## src/rtl/conv_pkg.sv

```systemverilog
// Shared definitions for the convolution datapath channel-group blocks.
//
// Contents:
//   state_t      - serializer FSM encoding (IDLE=0, SEND=1)
//   ch_width()   - width of channel index / count fields for a given IN_CH
//   group_offset - bit offset of channel group c inside a packed frame
package conv_pkg;

    typedef enum logic {
        IDLE = 1'b0,
        SEND = 1'b1
    } state_t;

    // One extra bit beyond $clog2 so that a count equal to IN_CH fits.
    function automatic int ch_width(input int in_ch);
        return $clog2(in_ch) + 1;
    endfunction

    function automatic int group_offset(input int c, input int out_num, input int width);
        return c * out_num * width;
    endfunction

endpackage

```

## src/rtl/ch_slice_mux.sv

```systemverilog
// Combinational channel-group selector: picks group i_ch out of a packed
// frame of IN_CH groups, each OUT_NUM*WIDTH bits wide.
//
// Ports:
//   i_frame  in   IN_CH*OUT_NUM*WIDTH  packed frame, group c at c*OUT_NUM*WIDTH
//   i_ch     in   CH_W                 group index
//   o_group  out  OUT_NUM*WIDTH        selected group (zero if i_ch >= IN_CH)
module ch_slice_mux
    import conv_pkg::*;
#(
    parameter int WIDTH   = 30,
    parameter int IN_CH   = 3,
    parameter int OUT_NUM = 2,
    parameter int CH_W    = 3
) (
    input  logic [IN_CH*OUT_NUM*WIDTH-1:0] i_frame,
    input  logic [CH_W-1:0]                i_ch,
    output logic [OUT_NUM*WIDTH-1:0]       o_group
);

    localparam int GW = OUT_NUM * WIDTH;

    logic [GW-1:0] w_groups [IN_CH];

    generate
        for (genvar gi = 0; gi < IN_CH; gi++) begin : g_split
            assign w_groups[gi] = i_frame[group_offset(gi, OUT_NUM, WIDTH) +: GW];
        end
    endgenerate

    // Compare-and-select rather than a direct array index so that an index
    // wider than the group count never reads outside the array.
    always_comb begin
        o_group = '0;
        for (int c = 0; c < IN_CH; c++) begin
            if (i_ch == CH_W'(c)) begin
                o_group = w_groups[c];
            end
        end
    end

endmodule

```

## src/rtl/channel_group_serializer.sv

```systemverilog
// Registered, handshaked channel-group serializer. Captures one packed frame
// of IN_CH groups and streams a window of them, one group per beat, starting
// at a chosen group and wrapping modulo IN_CH.
//
// Ports:
//   i_clk       in   1                    clock, rising edge
//   i_rst       in   1                    synchronous active-high reset
//   i_valid     in   1                    input frame valid
//   o_ready     out  1                    frame can be accepted this cycle
//   i_data      in   IN_CH*OUT_NUM*WIDTH  packed input frame
//   i_ch_first  in   CH_W                 first group (>= IN_CH means 0)
//   i_ch_num    in   CH_W                 groups to emit (0 or > IN_CH means IN_CH)
//   o_valid     out  1                    output beat valid
//   i_ready     in   1                    downstream accepts beat
//   o_data      out  OUT_NUM*WIDTH        current group
//   o_ch        out  CH_W                 index of the current group
//   o_last      out  1                    final beat of the frame
module channel_group_serializer
    import conv_pkg::*;
#(
    parameter  int WIDTH   = 30,
    parameter  int IN_CH   = 3,
    parameter  int OUT_NUM = 2,
    localparam int CH_W    = ch_width(IN_CH)
) (
    input  logic                           i_clk,
    input  logic                           i_rst,
    input  logic                           i_valid,
    output logic                           o_ready,
    input  logic [IN_CH*OUT_NUM*WIDTH-1:0] i_data,
    input  logic [CH_W-1:0]                i_ch_first,
    input  logic [CH_W-1:0]                i_ch_num,
    output logic                           o_valid,
    input  logic                           i_ready,
    output logic [OUT_NUM*WIDTH-1:0]       o_data,
    output logic [CH_W-1:0]                o_ch,
    output logic                           o_last
);

    localparam int FW = IN_CH * OUT_NUM * WIDTH;
    localparam logic [CH_W-1:0] FULL_CNT = CH_W'(IN_CH);
    localparam logic [CH_W-1:0] LAST_CH  = CH_W'(IN_CH - 1);
    localparam logic [CH_W-1:0] ONE      = CH_W'(1);

    state_t          r_state;
    state_t          w_state_next;
    logic [FW-1:0]   r_buf;
    logic [CH_W-1:0] r_ch;
    logic [CH_W-1:0] r_rem;
    logic [CH_W-1:0] w_ch_next;
    logic [CH_W-1:0] w_rem_next;
    logic            w_valid;
    logic            w_last;
    logic            w_beat;
    logic            w_ready;
    logic            w_load;

    always_comb begin
        w_valid      = (r_state == SEND);
        w_last       = w_valid && (r_rem == ONE);
        w_beat       = w_valid && i_ready;
        // Accepting a new frame while the last beat leaves lets frames
        // stream back-to-back with no bubble.
        w_ready      = (r_state == IDLE) || (w_beat && w_last);
        w_load       = i_valid && w_ready;

        w_state_next = r_state;
        w_ch_next    = r_ch;
        w_rem_next   = r_rem;

        if (w_beat) begin
            w_ch_next  = (r_ch == LAST_CH) ? '0 : r_ch + ONE;
            w_rem_next = r_rem - ONE;
            if (w_last) begin
                w_state_next = IDLE;
            end
        end

        // A load can only coincide with the final beat, so it overrides the
        // beat's counter updates and keeps the FSM in SEND.
        if (w_load) begin
            w_ch_next    = (i_ch_first >= FULL_CNT) ? '0 : i_ch_first;
            w_rem_next   = (i_ch_num == '0 || i_ch_num > FULL_CNT) ? FULL_CNT : i_ch_num;
            w_state_next = SEND;
        end
    end

    always_ff @(posedge i_clk) begin
        if (i_rst) begin
            r_state <= IDLE;
            r_ch    <= '0;
            r_rem   <= '0;
            r_buf   <= '0;
        end else begin
            r_state <= w_state_next;
            r_ch    <= w_ch_next;
            r_rem   <= w_rem_next;
            if (w_load) begin
                r_buf <= i_data;
            end
        end
    end

    ch_slice_mux #(
        .WIDTH   (WIDTH),
        .IN_CH   (IN_CH),
        .OUT_NUM (OUT_NUM),
        .CH_W    (CH_W)
    ) u_ch_slice_mux (
        .i_frame (r_buf),
        .i_ch    (r_ch),
        .o_group (o_data)
    );

    assign o_valid = w_valid;
    assign o_ready = w_ready;
    assign o_ch    = r_ch;
    assign o_last  = w_last;

endmodule

```

## config.mk

```make
export PLATFORM = asap7
export DESIGN_NAME = channel_group_serializer
export DESIGN_NICKNAME = d
export VERILOG_FILES = /design/src/rtl/conv_pkg.sv /design/src/rtl/ch_slice_mux.sv /design/src/rtl/channel_group_serializer.sv
export SDC_FILE = /design/constraint.sdc
export NUM_CORES = 1
export LEC_CHECK = 0
export CAP_MARGIN = 20
export CORE_MARGIN = 2.5
export CORE_UTILIZATION = 60
export CORNER = BC
export DETAILED_ROUTE_END_ITERATION = 10
export DONT_BUFFER_PORTS = 1
export GPL_ROUTABILITY_DRIVEN = 0
export PLACE_DENSITY = 0.8
export RECOVER_POWER = 50
export SYNTH_ARGS = -nofsm -noshare
export SYNTH_HDL_FRONTEND = slang
export SYNTH_SLANG_ARGS = --single-unit
```

## constraint.sdc

```tcl
# times in ps, capacitances in fF
create_clock -name i_clk -period 236 [get_ports i_clk]
set_input_delay 11.8 -clock i_clk [delete_from_list [all_inputs] [get_ports i_clk]]
set_output_delay 11.8 -clock i_clk [all_outputs]
set_load 0.5 [all_outputs]
```

Word level (Yosys, flattened, before mapping)
Cells that the tools add are included.
{ "op_classes": {"n_reduce_logical": 11, "n_lt_le_gt_ge": 2, "n_eq_ne": 3, "n_addsub": 2, "muxes": 13, "bitwise_logic": 1} }
{ "ops": {"columns": ["cell", "count"], "rows": [
  ["$mux W60", 3],
  ["$mux W3", 7],
  ["$eq A3 B1 Y1 const B", 2],
  ["$logic_not A3 Y1", 2],
  ["$logic_and A1 B1 Y1", 4],
  ["$reduce_bool A2 Y1", 2],
  ["$add A3 B1 Y3 const B", 1],
  ["$eq A3 B2 Y1 const B", 1],
  ["$ge A3 B2 Y1 const B", 1],
  ["$gt A3 B2 Y1 const B", 1],
  ["$mux W1", 3],
  ["$sub A3 B1 Y3 const B", 1],
  ["$logic_or A1 B1 Y1", 2],
  ["$reduce_and A2 Y1", 1],
  ["$not A1 Y1", 1]
]} }
{ "totals": {"output_inout_bits": 66, "register_bits": 187} }

Longest topological paths before layout
Gate-level depths: netlist of run 1.
{ "depth": {"word_depth": 7, "ltp_mapped": 8} }

By module
Synthesis of run 1 repeated with hierarchy kept, for this count alone.
{ "hier_totals": {"cells_unflattened": 1142, "hier_area_um2": 139.778} }
{ "modules_own_cells": {"columns": ["module", "cells_per_inst", "area_each_um2", "n_inst"], "rows": [
  ["channel_group_serializer", 862, 112.543, 1],
  ["ch_slice_mux", 280, 27.235, 1]
]} }

Worst setup path before layout of run 1
Ideal clock, no wire load.
{ "synth_timing": {"path_type": "register -> register", "startpoint": "register r_rem[1]", "endpoint": "register r_buf[100]", "t_required_ps": 220.8, "setup_ps": 15.2, "period_less_slack_ps": 188.0, "arrival_time_ps": 172.8, "setup_slack_ps": 48.0, "stages_incl_launch_ff": 9, "path_cell_list": "DFFHQNx1 -> NAND2x1 -> OA31x2 -> BUFx6f -> INVx4 -> NAND2x2 -> BUFx3 -> BUFx3 -> OA211x2"} }
{ "synth_between": {"elab_chain_len": 5} }
{ "synth_lines": {"columns": ["item", "line_no", "rtl"], "rows": [
  ["from (decl)", "channel_group_serializer.sv:49", "logic [CH_W-1:0] r_rem;"],
  ["from (signal assigned)", "channel_group_serializer.sv:97", "r_rem <= w_rem_next;"],
  ["$eq A3 B1 Y1", "channel_group_serializer.sv:60", "w_last = w_valid && (r_rem == ONE);"],
  ["$logic_and A1 B1 Y1", "channel_group_serializer.sv:60", null],
  ["$logic_and A1 B1 Y1", "channel_group_serializer.sv:64", "w_ready = (r_state == IDLE) || (w_beat && w_last);"],
  ["$logic_or A1 B1 Y1", "channel_group_serializer.sv:64", null],
  ["$logic_and A1 B1 Y1", "channel_group_serializer.sv:65", "w_load = i_valid && w_ready;"],
  ["to (signal assigned)", "channel_group_serializer.sv:99", "r_buf <= i_data;"],
  ["to (decl)", "channel_group_serializer.sv:47", "logic [FW-1:0] r_buf;"]
]} }
Every way passes these cells.
A chain may end at the register's enable or synchronous reset.

Final worst setup path of run 1
{ "layout_timing": {"startpoint": "register r_ch[0] (netlist: o_ch[0])", "endpoint": "output o_data[38]"} }
{ "layout_between": {"elab_chain_len": 4, "word_cells_on_any_way": 6, "cone_classes": "eq/ne (2); mux (3); reduce/logical (1)"} }
{ "layout_lines": {"columns": ["item", "line_no", "rtl"], "rows": [
  ["from (decl)", "channel_group_serializer.sv:48", "logic [CH_W-1:0] r_ch;"],
  ["from (signal assigned)", "channel_group_serializer.sv:96", "r_ch <= w_ch_next;"],
  ["$logic_not A3 Y1", "ch_slice_mux.sv:36", "if (i_ch == CH_W'(c)) begin"],
  ["$mux W60 (2 in series)", "ch_slice_mux.sv:36", null],
  ["$mux W60 *", "ch_slice_mux.sv:36", null],
  ["to (decl)", "channel_group_serializer.sv:35", "output logic [OUT_NUM*WIDTH-1:0] o_data,"]
]} }
Every way passes the cells marked *; elsewhere a longest branch is shown, timed or not.

==> summary.txt, run 1 <==
Die
  – Core outline area: 223 µm²
  – Chip Height: about 20 µm
  – Die area: about 400 µm²
  – Ports: approximately 260
  – Die Width: 20.1 µm
  – Site row count: 55
  – Initial Util: 61.0%

Clocking
  – Clock Path Buffers: 2
  – Clk sinks: 187
  – CTS Buf Count: 17
  – Clock slew at reported path FFs: 15 ps
  – Root buffer cell: BUFx4
  – Clk Latency, worst-skew pair: 62 ps
  – CTS tree: done
  – H-Tree Depth: 4

STA
  – Tcrit/Tclk final: 105%
  – Worst slew margin: 57.6%
  – Max Clk Rate: 4030 MHz
  – Setup violators final: 47
  – RSZ-0062 raised after global routing: true
  – Worst slew pin tran: around 140 ps
  – Max-slew violations: 0
  – Final Hold Viols: between 100 and 150
  – Crit path time final: 248 ps
  – Final Worst Setup Slack: -12.3 ps
  – Final Skew: 3.73 ps
  – Hold_ws: -31.6 ps

Detailed routing
  – WL per Instance: 2.83 µm
  – DRT iter0 DRCs: approximately 460
  – DRC viols: 0
  – Post-Route WL: 4420 µm
  – Vias: 12600
  – Drt pass-1 iters: 4
  – Detail Route Antenna Nets: 0
  – Vias per cell: about 8.1

Power
  – Net Switching: 1.03 mW
  – Sw Share: just under 30%
  – P_int: 2.55 mW
  – PD cells: 20000 nW/µm²
  – Clk pwr share: a little under a third
  – Comb power frac: ~29%
  – Static Leakage: about 110 nW
  – Sequential fraction of design power: 39.6%
  – Worst vdd ir: 7.48 mV

Yosys
  – Simple-gate share of the synthesized area: 9.38%
  – Adder-cell share of the synthesized area: 0%
  – Yosys cell types: 27
  – Compound-cell area share of the yosys netlist: 41.1%
  – Xor/xnor share of the synthesized area: 0%
  – Seq/Total Area, Yosys: 40.1%
  – Mean Syn Cell Area: 0.133 µm²
  – #FFs+latches synth: 187
  – Synth area leaders: DFFHQNx1, OA211x2, OAI21x1
  – Top-area cell type share of the netlist area: roughly two fifths
  – Yosys top cell by area: DFFHQNx1
  – Synthesized cell area: 136 µm²
  – Post-Synthesis Cells: about 1000
  – YS warnings: 1
  – Largest family of logic cells by synthesized area: compound AO/OA/AOI/OAI gates
  – Synthesized Nets: 1211

Placed design
  – Place WS: slightly below 20 ps
  – Number of port buffers: 0
  – Post-DP HPWL: ~2400 µm
  – Post-DP Area: 134 µm²

Status
  – Outcome: finished with violations
  – Failing checks: negative hold slack, negative setup slack

Min path
  – Hold Path Cell Cnt: 2
  – Hold_sp: i_data[138]
  – Hold WC Path Type: in2reg
  – Endpoint, Worst Hold: r_buf[138]

Finish
  – Area Overhead vs Synth: 32.0%
  – Number of fillers in the final layout: between 700 and 800
  – Share of layout cells above drive strength 1: 61.1%
  – Final Util: 80.5%
  – ANT cells: 0
  – Design Area, Final: roughly 180 µm²
  – Commonest non-fill, non-tap cell in the layout: BUFx2
  – Final nets: 1632
  – Commonest cells after routing, fill and taps aside: BUFx2, OA211x2, DFFHQNx1, OAI21x1, INVx1

Global routing
  – M4 Use GR: 6.06%
  – M3 Usage GRT: 19.1%
  – Total track usage: 10.3%
  – Vias in the first global route: 9804
  – Largest net degree at the start of global routing: 124
  – Top Usage Layer GRT: M2
  – Gr ovfl total: 0
  – GR Util M2: 20.4%
  – First-pass GRT wire length: 5390 µm

Critical path
  – Worst reg-to-reg setup slack: -4 ps
  – Worst r2r src: r_rem[1]
  – Worst path required time: 224 ps
  – Critical path class: reg2out
  – R2r endpoint: r_buf[143]
  – R2r worst-path depth: 7
  – Critical path arrival: approximately 240 ps
  – Startpoint types: register
  – CP endpoint kind: output port
  – Worst-path maximum fanout: 65

Job
  – Number of max-cap violations: 0
==> per-stage QoR <==
| step | std cells | power [mW] | hold WS [ps] | setup TNS, ps |
|---|---|---|---|---|
| after floorplan | 1021 | 2.14 | 7.06 | 0 |
| after CTS | 1290 | 3.38 | -44.4 | -146 |
| final | 1563 | 3.58 | -31.6 | -277 |
| after global routing | 1563 | 3.65 | -36.0 | -527 |
| after global placement | 1044 | 2.20 | 8.06 | 0 |
| after detailed placement | 1044 | 2.21 | 7.95 | 0 |
==> worst max-delay path by stage <==
stage / start / to / slack, ps / depth (start not counted)
6_report: o_ch[0] / o_data[38] / -12 / 3
3_3_place_gp: r_rem[1] / o_ch[1] / 21 / 6
2_1_floorplan: r_rem[1] / r_buf[100] / 48 / 8
4_1_cts: o_ch[1] / o_data[32] / -7 / 4
3_5_place_dp: r_rem[1] / o_ch[1] / 19 / 6
5_1_grt: o_ch[0] / o_data[32] / -13 / 3
==> logic make-up after synthesis <==
logic type | count (synthesis)
AOI/OAI and AO/OA | 500
buffers and inverters | 191
DFF | 187
and+or+nand+nor | 143
==> sequential cells by signal (all words and copies together) (netlist names) <==
name,count
o_ch,3
o_valid,1
r_buf,180
r_rem,3
==> cells in the mapped netlist <==
library cell / n
OR3x1: 2
BUFx3: 26
AND3x1: 3
AND4x1: 3
INVx3: 1
AOI211x1: 1
OA21x2: 64
BUFx4f: 2
AND5x1: 1
NAND3x1: 1
OA211x2: 244
BUFx2: 82
OA31x2: 2
AO222x2: 1
AND2x2: 1
NAND2x1: 65
INVx4: 1
BUFx6f: 5
BUFx12f: 1
OAI21x1: 122
AO21x1: 64
DFFHQNx1: 187
AO32x1: 2
INVx1: 73
NAND2x2: 1
OR4x1: 3
NOR2x1: 63
==> area by class of cell <==
class                   instances  area, µm²  area share (%)
well taps                     110       3.21            1.79
multi-input cells             644       70.0            39.0
inverters                      75       3.40            1.89
flip-flops and latches        187       54.6            30.4
repair buffers                517       41.8            23.3
clock buffers                  22       4.99            2.78
clock inverters                 8       1.43           0.796
==> worst max-delay path, cell delays in order (launching register included) <==
cell and delay (ps):
DFFHQNx1 41, BUFx6f 25, OA211x2 56, OA21x2 19
==> routing by layer <==
metal	routed length, µm	part of all wire (%)	vias up
M7	0	0	-
M6	0	0	0
M5	287	6.5	2
M4	688	16	219
M3	2190	50	1295
M2	1250	28	6568
M1	-	-	4499
==> power by group through the flow <==
stage	sequential [mW]	clock, mW	combinational, mW
2_1_floorplan	1.44	0	0.707
3_3_place_gp	1.44	0	0.755
3_5_place_dp	1.45	0	0.760
4_1_cts	1.41	1.11	0.861
5_1_grt	1.42	1.15	1.09
6_report	1.42	1.11	1.05
==> timing repair <==
action,CTS,global route
endpoints found under the hold margin,187,187
endpoints found under the setup margin,47,73
gates cloned,0,7
pin swaps,0,33
gates resized for setup,6,38
setup buffers,0,7
hold buffers,216,261
(Power assumes the default switching activity.)
==> run 2: changes to the inputs <==
==> constraint.sdc (replaced) <==
# times in ps, capacitances in fF
create_clock -name i_clk -period 235 [get_ports i_clk]
set_input_delay 11.75 -clock i_clk [delete_from_list [all_inputs] [get_ports i_clk]]
set_output_delay 11.75 -clock i_clk [all_outputs]
set_load 0.5 [all_outputs]
==> summary.txt, run 2 (synthesis gave the netlist of run 1 again) <==
Status
  – Outcome: finished with violations
  – Failing checks: negative hold slack, negative setup slack

Power
  – Worst vdd ir: approximately 7.6 mV
  – Static Leakage: 107 nW
  – Power Total: 3.71 mW
  – PD cells: 20700 nW/µm²

Clocking
  – Clk sinks: roughly 190
  – Clock Path Buffers: 2
  – CTS Buf Count: 17
  – H-Tree Depth: 4
  – Clk Latency, worst-skew pair: between 60 and 70 ps
  – CTS tree: done
  – Root buffer cell: BUFx4
  – Clock slew at reported path FFs: 16 ps

STA
  – Crit path time final: 246 ps
  – Tcrit/Tclk final: 105%
  – Worst slew margin: 35.7%
  – RSZ-0062 raised after global routing: true
  – Hold_ws: -33.2 ps
  – Max-slew violations: 0
  – Setup violators final: 23
  – Final Skew: 5.14 ps
  – Final Hold Viols: ~110
  – Final Worst Setup Slack: -10.8 ps
  – Max Clk Rate: 4070 MHz
  – Worst slew pin tran: ~210 ps

Die
  – Die Width: ~20 µm
  – Core outline area: 223 µm²
  – Ports: 256
  – Site row count: 55
  – Initial Util: 61.0%
  – Chip Height: 20.1 µm
  – Die area: 402 µm²

Global routing
  – M3 Usage GRT: 20.0%
  – GR Util M2: 21.2%
  – M4 Use GR: 5.62%
  – Total track usage: 10.5%
  – Top Usage Layer GRT: M2
  – First-pass GRT wire length: 5510 µm
  – Vias in the first global route: 9928
  – Gr ovfl total: 0
  – Largest net degree at the start of global routing: 124

Detailed routing
  – DRC viols: 0
  – Detail Route Antenna Nets: 0
  – Vias: 12500
  – WL per Instance: 2.75 µm
  – Drt pass-1 iters: 4
  – Vias per cell: between 7 and 8
  – DRT iter0 DRCs: 417
  – Post-Route WL: 4330 µm

Placed design
  – Number of port buffers: 0
  – Place WS: 15.3 ps
  – Post-DP HPWL: 2340 µm

Finish
  – Final nets: approximately 1600
  – Number of fillers in the final layout: between 700 and 800
  – Share of layout cells above drive strength 1: 60.7%
  – Area Overhead vs Synth: 31.5%
  – Biggest register: r_buf
  – ANT cells: 0
  – Commonest cells after routing, fill and taps aside: BUFx2, OA211x2, DFFHQNx1, OAI21x1, INVx1
  – Commonest non-fill, non-tap cell in the layout: BUFx2
  – Max FFs per register: 180
  – Final Util: 80.2%

Critical path
  – CP max stage delay: 57 ps
  – Worst r2r src: r_rem[1]
  – Startpoint types: register
  – Worst path required time: 223 ps
  – R2r endpoint: r_buf[76]
  – CP endpoint kind: output port
  – Worst reg-to-reg setup slack: 2 ps
  – CP delay by family, top: flip-flops
  – R2r worst-path depth: 7
  – Critical path class: reg2out
  – Critical path arrival: 234 ps
  – Worst-path maximum fanout: 48
  – CP bufs+invs: 1
  – Crit-path cells: BUFx6f -> NAND2x1 -> OA211x2 -> OA21x2
  – Critical path's slowest cell: DFFHQNx3

Min path
  – Endpoint, Worst Hold: r_buf[85]
  – Hold_sp: i_data[85]
  – Hold Path Cell Cnt: 2
  – Hold WC Path Type: in2reg

Job
  – Number of max-cap violations: 0
## run 2: cell count changes in the layout (fill, tap and decap cells not counted), sizes merged
cell	before	now
BUF	539	551
CKINVDC	3	2
INV	80	82
NAND2	67	66
## run 2: metrics by stage
stage / cell area, µm² / setup TNS [ps] / std cells / hold WS (ps)
final: 179 / -98.0 / 1575 / -33.2
after global routing: 179 / -539 / 1575 / -35.7
after CTS: 158 / 0 / 1299 / -44.6
after detailed placement: 134 / 0 / 1047 / 8.05
after global placement: 134 / 0 / 1047 / 7.95
after floorplan: 136 / 0 / 1021 / 7.01
## run 2: final cells by class
| class | count | area [µm²] | area share (%) |
|---|---|---|---|
| Clock inverter | 7 | 1.31 | 0.734 |
| Inverter | 75 | 3.41 | 1.91 |
| Clock buffer | 25 | 5.77 | 3.23 |
| Sequential cell | 187 | 54.6 | 30.5 |
| Timing Repair Buffer | 526 | 41.2 | 23.0 |
| Multi-Input combinational cell | 643 | 69.2 | 38.7 |
| Timing Repair inverter | 2 | 0.102 | 0.0571 |
| Tap cell | 110 | 3.21 | 1.79 |
## run 2: per-layer routing
metal	part of all wire, %	wire length (µm)	up-vias
M1	-	-	4520
M2	28	1200	6484
M3	49	2120	1273
M4	16	707	227
M5	6.8	295	2
M6	0.023	1	2
M7	0.092	4	-
## run 2: power breakdown
group	total [mW]	internal (mW)	switching, mW
Clock	1.25	0.730	0.520
Combinational	1.04	0.585	0.454
Sequential	1.42	1.33	0.0865
## run 2: repair_timing
item | in CTS | in global routing
pin swaps | 1 | 21
hold buffers | 217 | 264
cloned | 0 | 3
setup endpoints to repair | 26 | 160
endpoints found under the hold margin | 187 | 187
gates resized for setup | 2 | 13
setup buffers | 3 | 10
## run 2: worst max-delay path by stage
stage                         from    endpoint  slack [ps]  cells after the start
after floorplan           r_rem[1]  r_buf[100]          47                      8
after global placement    r_rem[1]   r_buf[93]          17                      6
after detailed placement  r_rem[1]   r_buf[30]          15                      6
after CTS                  o_ch[1]  o_data[29]         0.3                      4
after global routing       o_valid   r_buf[28]         -17                      6
final                      o_ch[1]  o_data[22]         -11                      4
## run 2: worst register-to-register path: cells and delay by family, from the launching register on
kind / cells / stage delay, ps
buffers and inverters: 3 / 50
DFF: 1 / 44
and+or+nand+nor: 2 / 34
AOI/OAI and AO/OA: 2 / 95
==> run 3: changes to the inputs <==
--- a/config.mk
+++ b/config.mk
@@ -13,7 +13,6 @@
 export DONT_BUFFER_PORTS = 1
 export GPL_ROUTABILITY_DRIVEN = 0
 export PLACE_DENSITY = 0.8
-export RECOVER_POWER = 50
 export SYNTH_ARGS = -nofsm -noshare
 export SYNTH_HDL_FRONTEND = slang
 export SYNTH_SLANG_ARGS = --single-unit
==> summary.txt, run 3 (synthesis gave the netlist of run 1 again) <==
STA
  – Crit path time final: between 200 and 250 ps
  – Worst slew pin tran: 199 ps
  – RSZ-0062 raised after global routing: true
  – Setup violators final: 23
  – Hold_ws: -33.2 ps
  – Final Hold Viols: ~110
  – Max Clk Rate: 4070 MHz
  – Worst slew margin: 37.9%
  – Tcrit/Tclk final: 105%
  – Final Worst Setup Slack: -10.8 ps
  – Final Skew: approximately 5 ps
  – Max-slew violations: 0
  – Setup TNS: -97.1 ps

Detailed routing
  – Detail Route Antenna Nets: 0
  – DRC viols: 0
  – Drt pass-1 iters: 3
  – Post-Route WL: 4330 µm
  – DRT iter0 DRCs: 417
  – Vias: 12500
  – WL per Instance: 2.75 µm
  – Vias per cell: slightly below 8

Min path
  – Hold WC Path Type: in2reg

Die
  – Core outline area: approximately 220 µm²
  – Ports: 256
  – Die area: 402 µm²
  – Initial Util: 61.0%
  – Chip Height: 20.1 µm
  – Site row count: 55
  – Die Width: between 20 and 25 µm

Clocking
  – Clk sinks: 187
  – Clk Latency, worst-skew pair: between 60 and 70 ps
  – CTS Buf Count: 17
  – CTS tree: done
  – H-Tree Depth: 4
  – Clock slew at reported path FFs: ~16 ps
  – Root buffer cell: BUFx4
  – Clock Path Buffers: 2

Finish
  – Commonest cells after routing, fill and taps aside: BUFx2, OA211x2, DFFHQNx1, OAI21x1, INVx1
  – Final nets: 1642
  – Commonest non-fill, non-tap cell in the layout: BUFx2
  – ANT cells: 0
  – Area Overhead vs Synth: 31.6%
  – Share of layout cells above drive strength 1: 60.8%
  – Max FFs per register: 180
  – Number of fillers in the final layout: 775
  – Biggest register: r_buf

Global routing
  – Largest net degree at the start of global routing: 124
  – First-pass GRT wire length: approximately 5500 µm
  – Gr ovfl total: 0
  – Total track usage: 10.5%
  – Vias in the first global route: 9928

Critical path
  – CP max stage delay: 57 ps
  – Worst path required time: 223 ps
  – Critical path class: reg2out
  – Worst reg-to-reg setup slack: 2 ps
  – CP delay by family, top: flip-flops
  – Crit-path cells: BUFx6f -> NAND2x1 -> OA211x2 -> OA21x2
  – Worst-path maximum fanout: 48
  – CP bufs+invs: 1
  – Critical path's slowest cell: DFFHQNx3
  – Critical path arrival: 234 ps
  – CP endpoint kind: output port
  – Startpoint types: register

Power
  – Sw Share: approximately 29%
  – Sequential fraction of design power: 38.3%
  – Comb power frac: around 28%
  – Net Switching: approximately 1.1 mW
  – PD cells: 20700 nW/µm²
  – Worst vdd ir: 7.56 mV
  – P_int: roughly 2.6 mW
  – Clk pwr share: 33.7%
  – Static Leakage: ~110 nW

Placed design
  – Number of port buffers: 0
  – Place WS: 15.3 ps
  – Post-DP HPWL: 2340 µm

Status
  – Failing checks: negative hold slack, negative setup slack
  – Outcome: finished with violations

Job
  – Number of max-cap violations: 0
[run 3: metrics by stage]
| stage | std cells | area (µm²) | hold slack [ps] | power (mW) | util, % |
|---|---|---|---|---|---|
| finish | 1575 | 179 | -33.2 | 3.71 | 80.2 |
| detailed placement | 1047 | 134 | 8.05 | 2.21 | 60.3 |
| global route | 1575 | 179 | -35.7 | 3.78 | 80.2 |
| CTS | 1299 | 158 | -44.6 | 3.52 | 70.7 |
| floorplan | 1021 | 136 | 7.01 | 2.15 | - |
| global placement | 1047 | 134 | 7.95 | 2.21 | 60.3 |
[run 3: final cells by class]
type / count / area, µm² / area share (%)
Timing Repair Buffer: 526 / 41.2 / 23.0
Inverter: 75 / 3.41 / 1.91
Timing Repair inverter: 2 / 0.117 / 0.0652
Clock inverter: 7 / 1.31 / 0.734
Tap cell: 110 / 3.21 / 1.79
Sequential cell: 187 / 54.6 / 30.5
Multi-Input combinational cell: 643 / 69.2 / 38.7
Clock buffer: 25 / 5.77 / 3.23
[run 3: worst paths after layout]
| kind | from | end | cells after the start |
|---|---|---|---|
| max | o_ch[1] | o_data[22] | 4 |
| min | i_data[85] | r_buf[85] | 2 |
| max reg2reg | r_rem[1] | r_buf[76] | 7 |
| min reg2reg | r_buf[41] | r_buf[41] | 2 |
[run 3: repair_timing]
item | in CTS | in global routing
resized for setup | 2 | 13
hold endpoints to repair | 187 | 187
hold buffers | 217 | 264
setup buffers | 3 | 10
gates cloned | 0 | 3
endpoints found under the setup margin | 26 | 160
pin swaps | 1 | 21
[run 3: per-layer routing]
metal | part of all wire, % | wire [µm] | track usage, % | up-vias
M5 | 6.7 | 292 | 5.02 | 2
M2 | 28 | 1200 | 21.2 | 6459
M6 | 0.023 | 1 | 0 | 2
M3 | 49 | 2120 | 20.0 | 1270
M1 | - | - | - | 4520
M4 | 16 | 708 | 5.62 | 213
M7 | 0.092 | 4 | 0 | -
[run 3: power groups by stage]
stage | Sequential, mW | Clock (mW) | Combinational, mW
2_1_floorplan | 1.44 | 0 | 0.710
3_3_place_gp | 1.45 | 0 | 0.758
3_5_place_dp | 1.45 | 0 | 0.763
4_1_cts | 1.42 | 1.24 | 0.864
5_1_grt | 1.42 | 1.28 | 1.08
6_report | 1.42 | 1.25 | 1.04
[run 3: worst register-to-register path, stage delays in order (launching register included)]
cell and delay (ps):
DFFHQNx1 45, NAND2x1 15, OA31x2 32, INVx5 12, NAND2x2 19, BUFx24 25, OA211x2 64, BUFx2 13
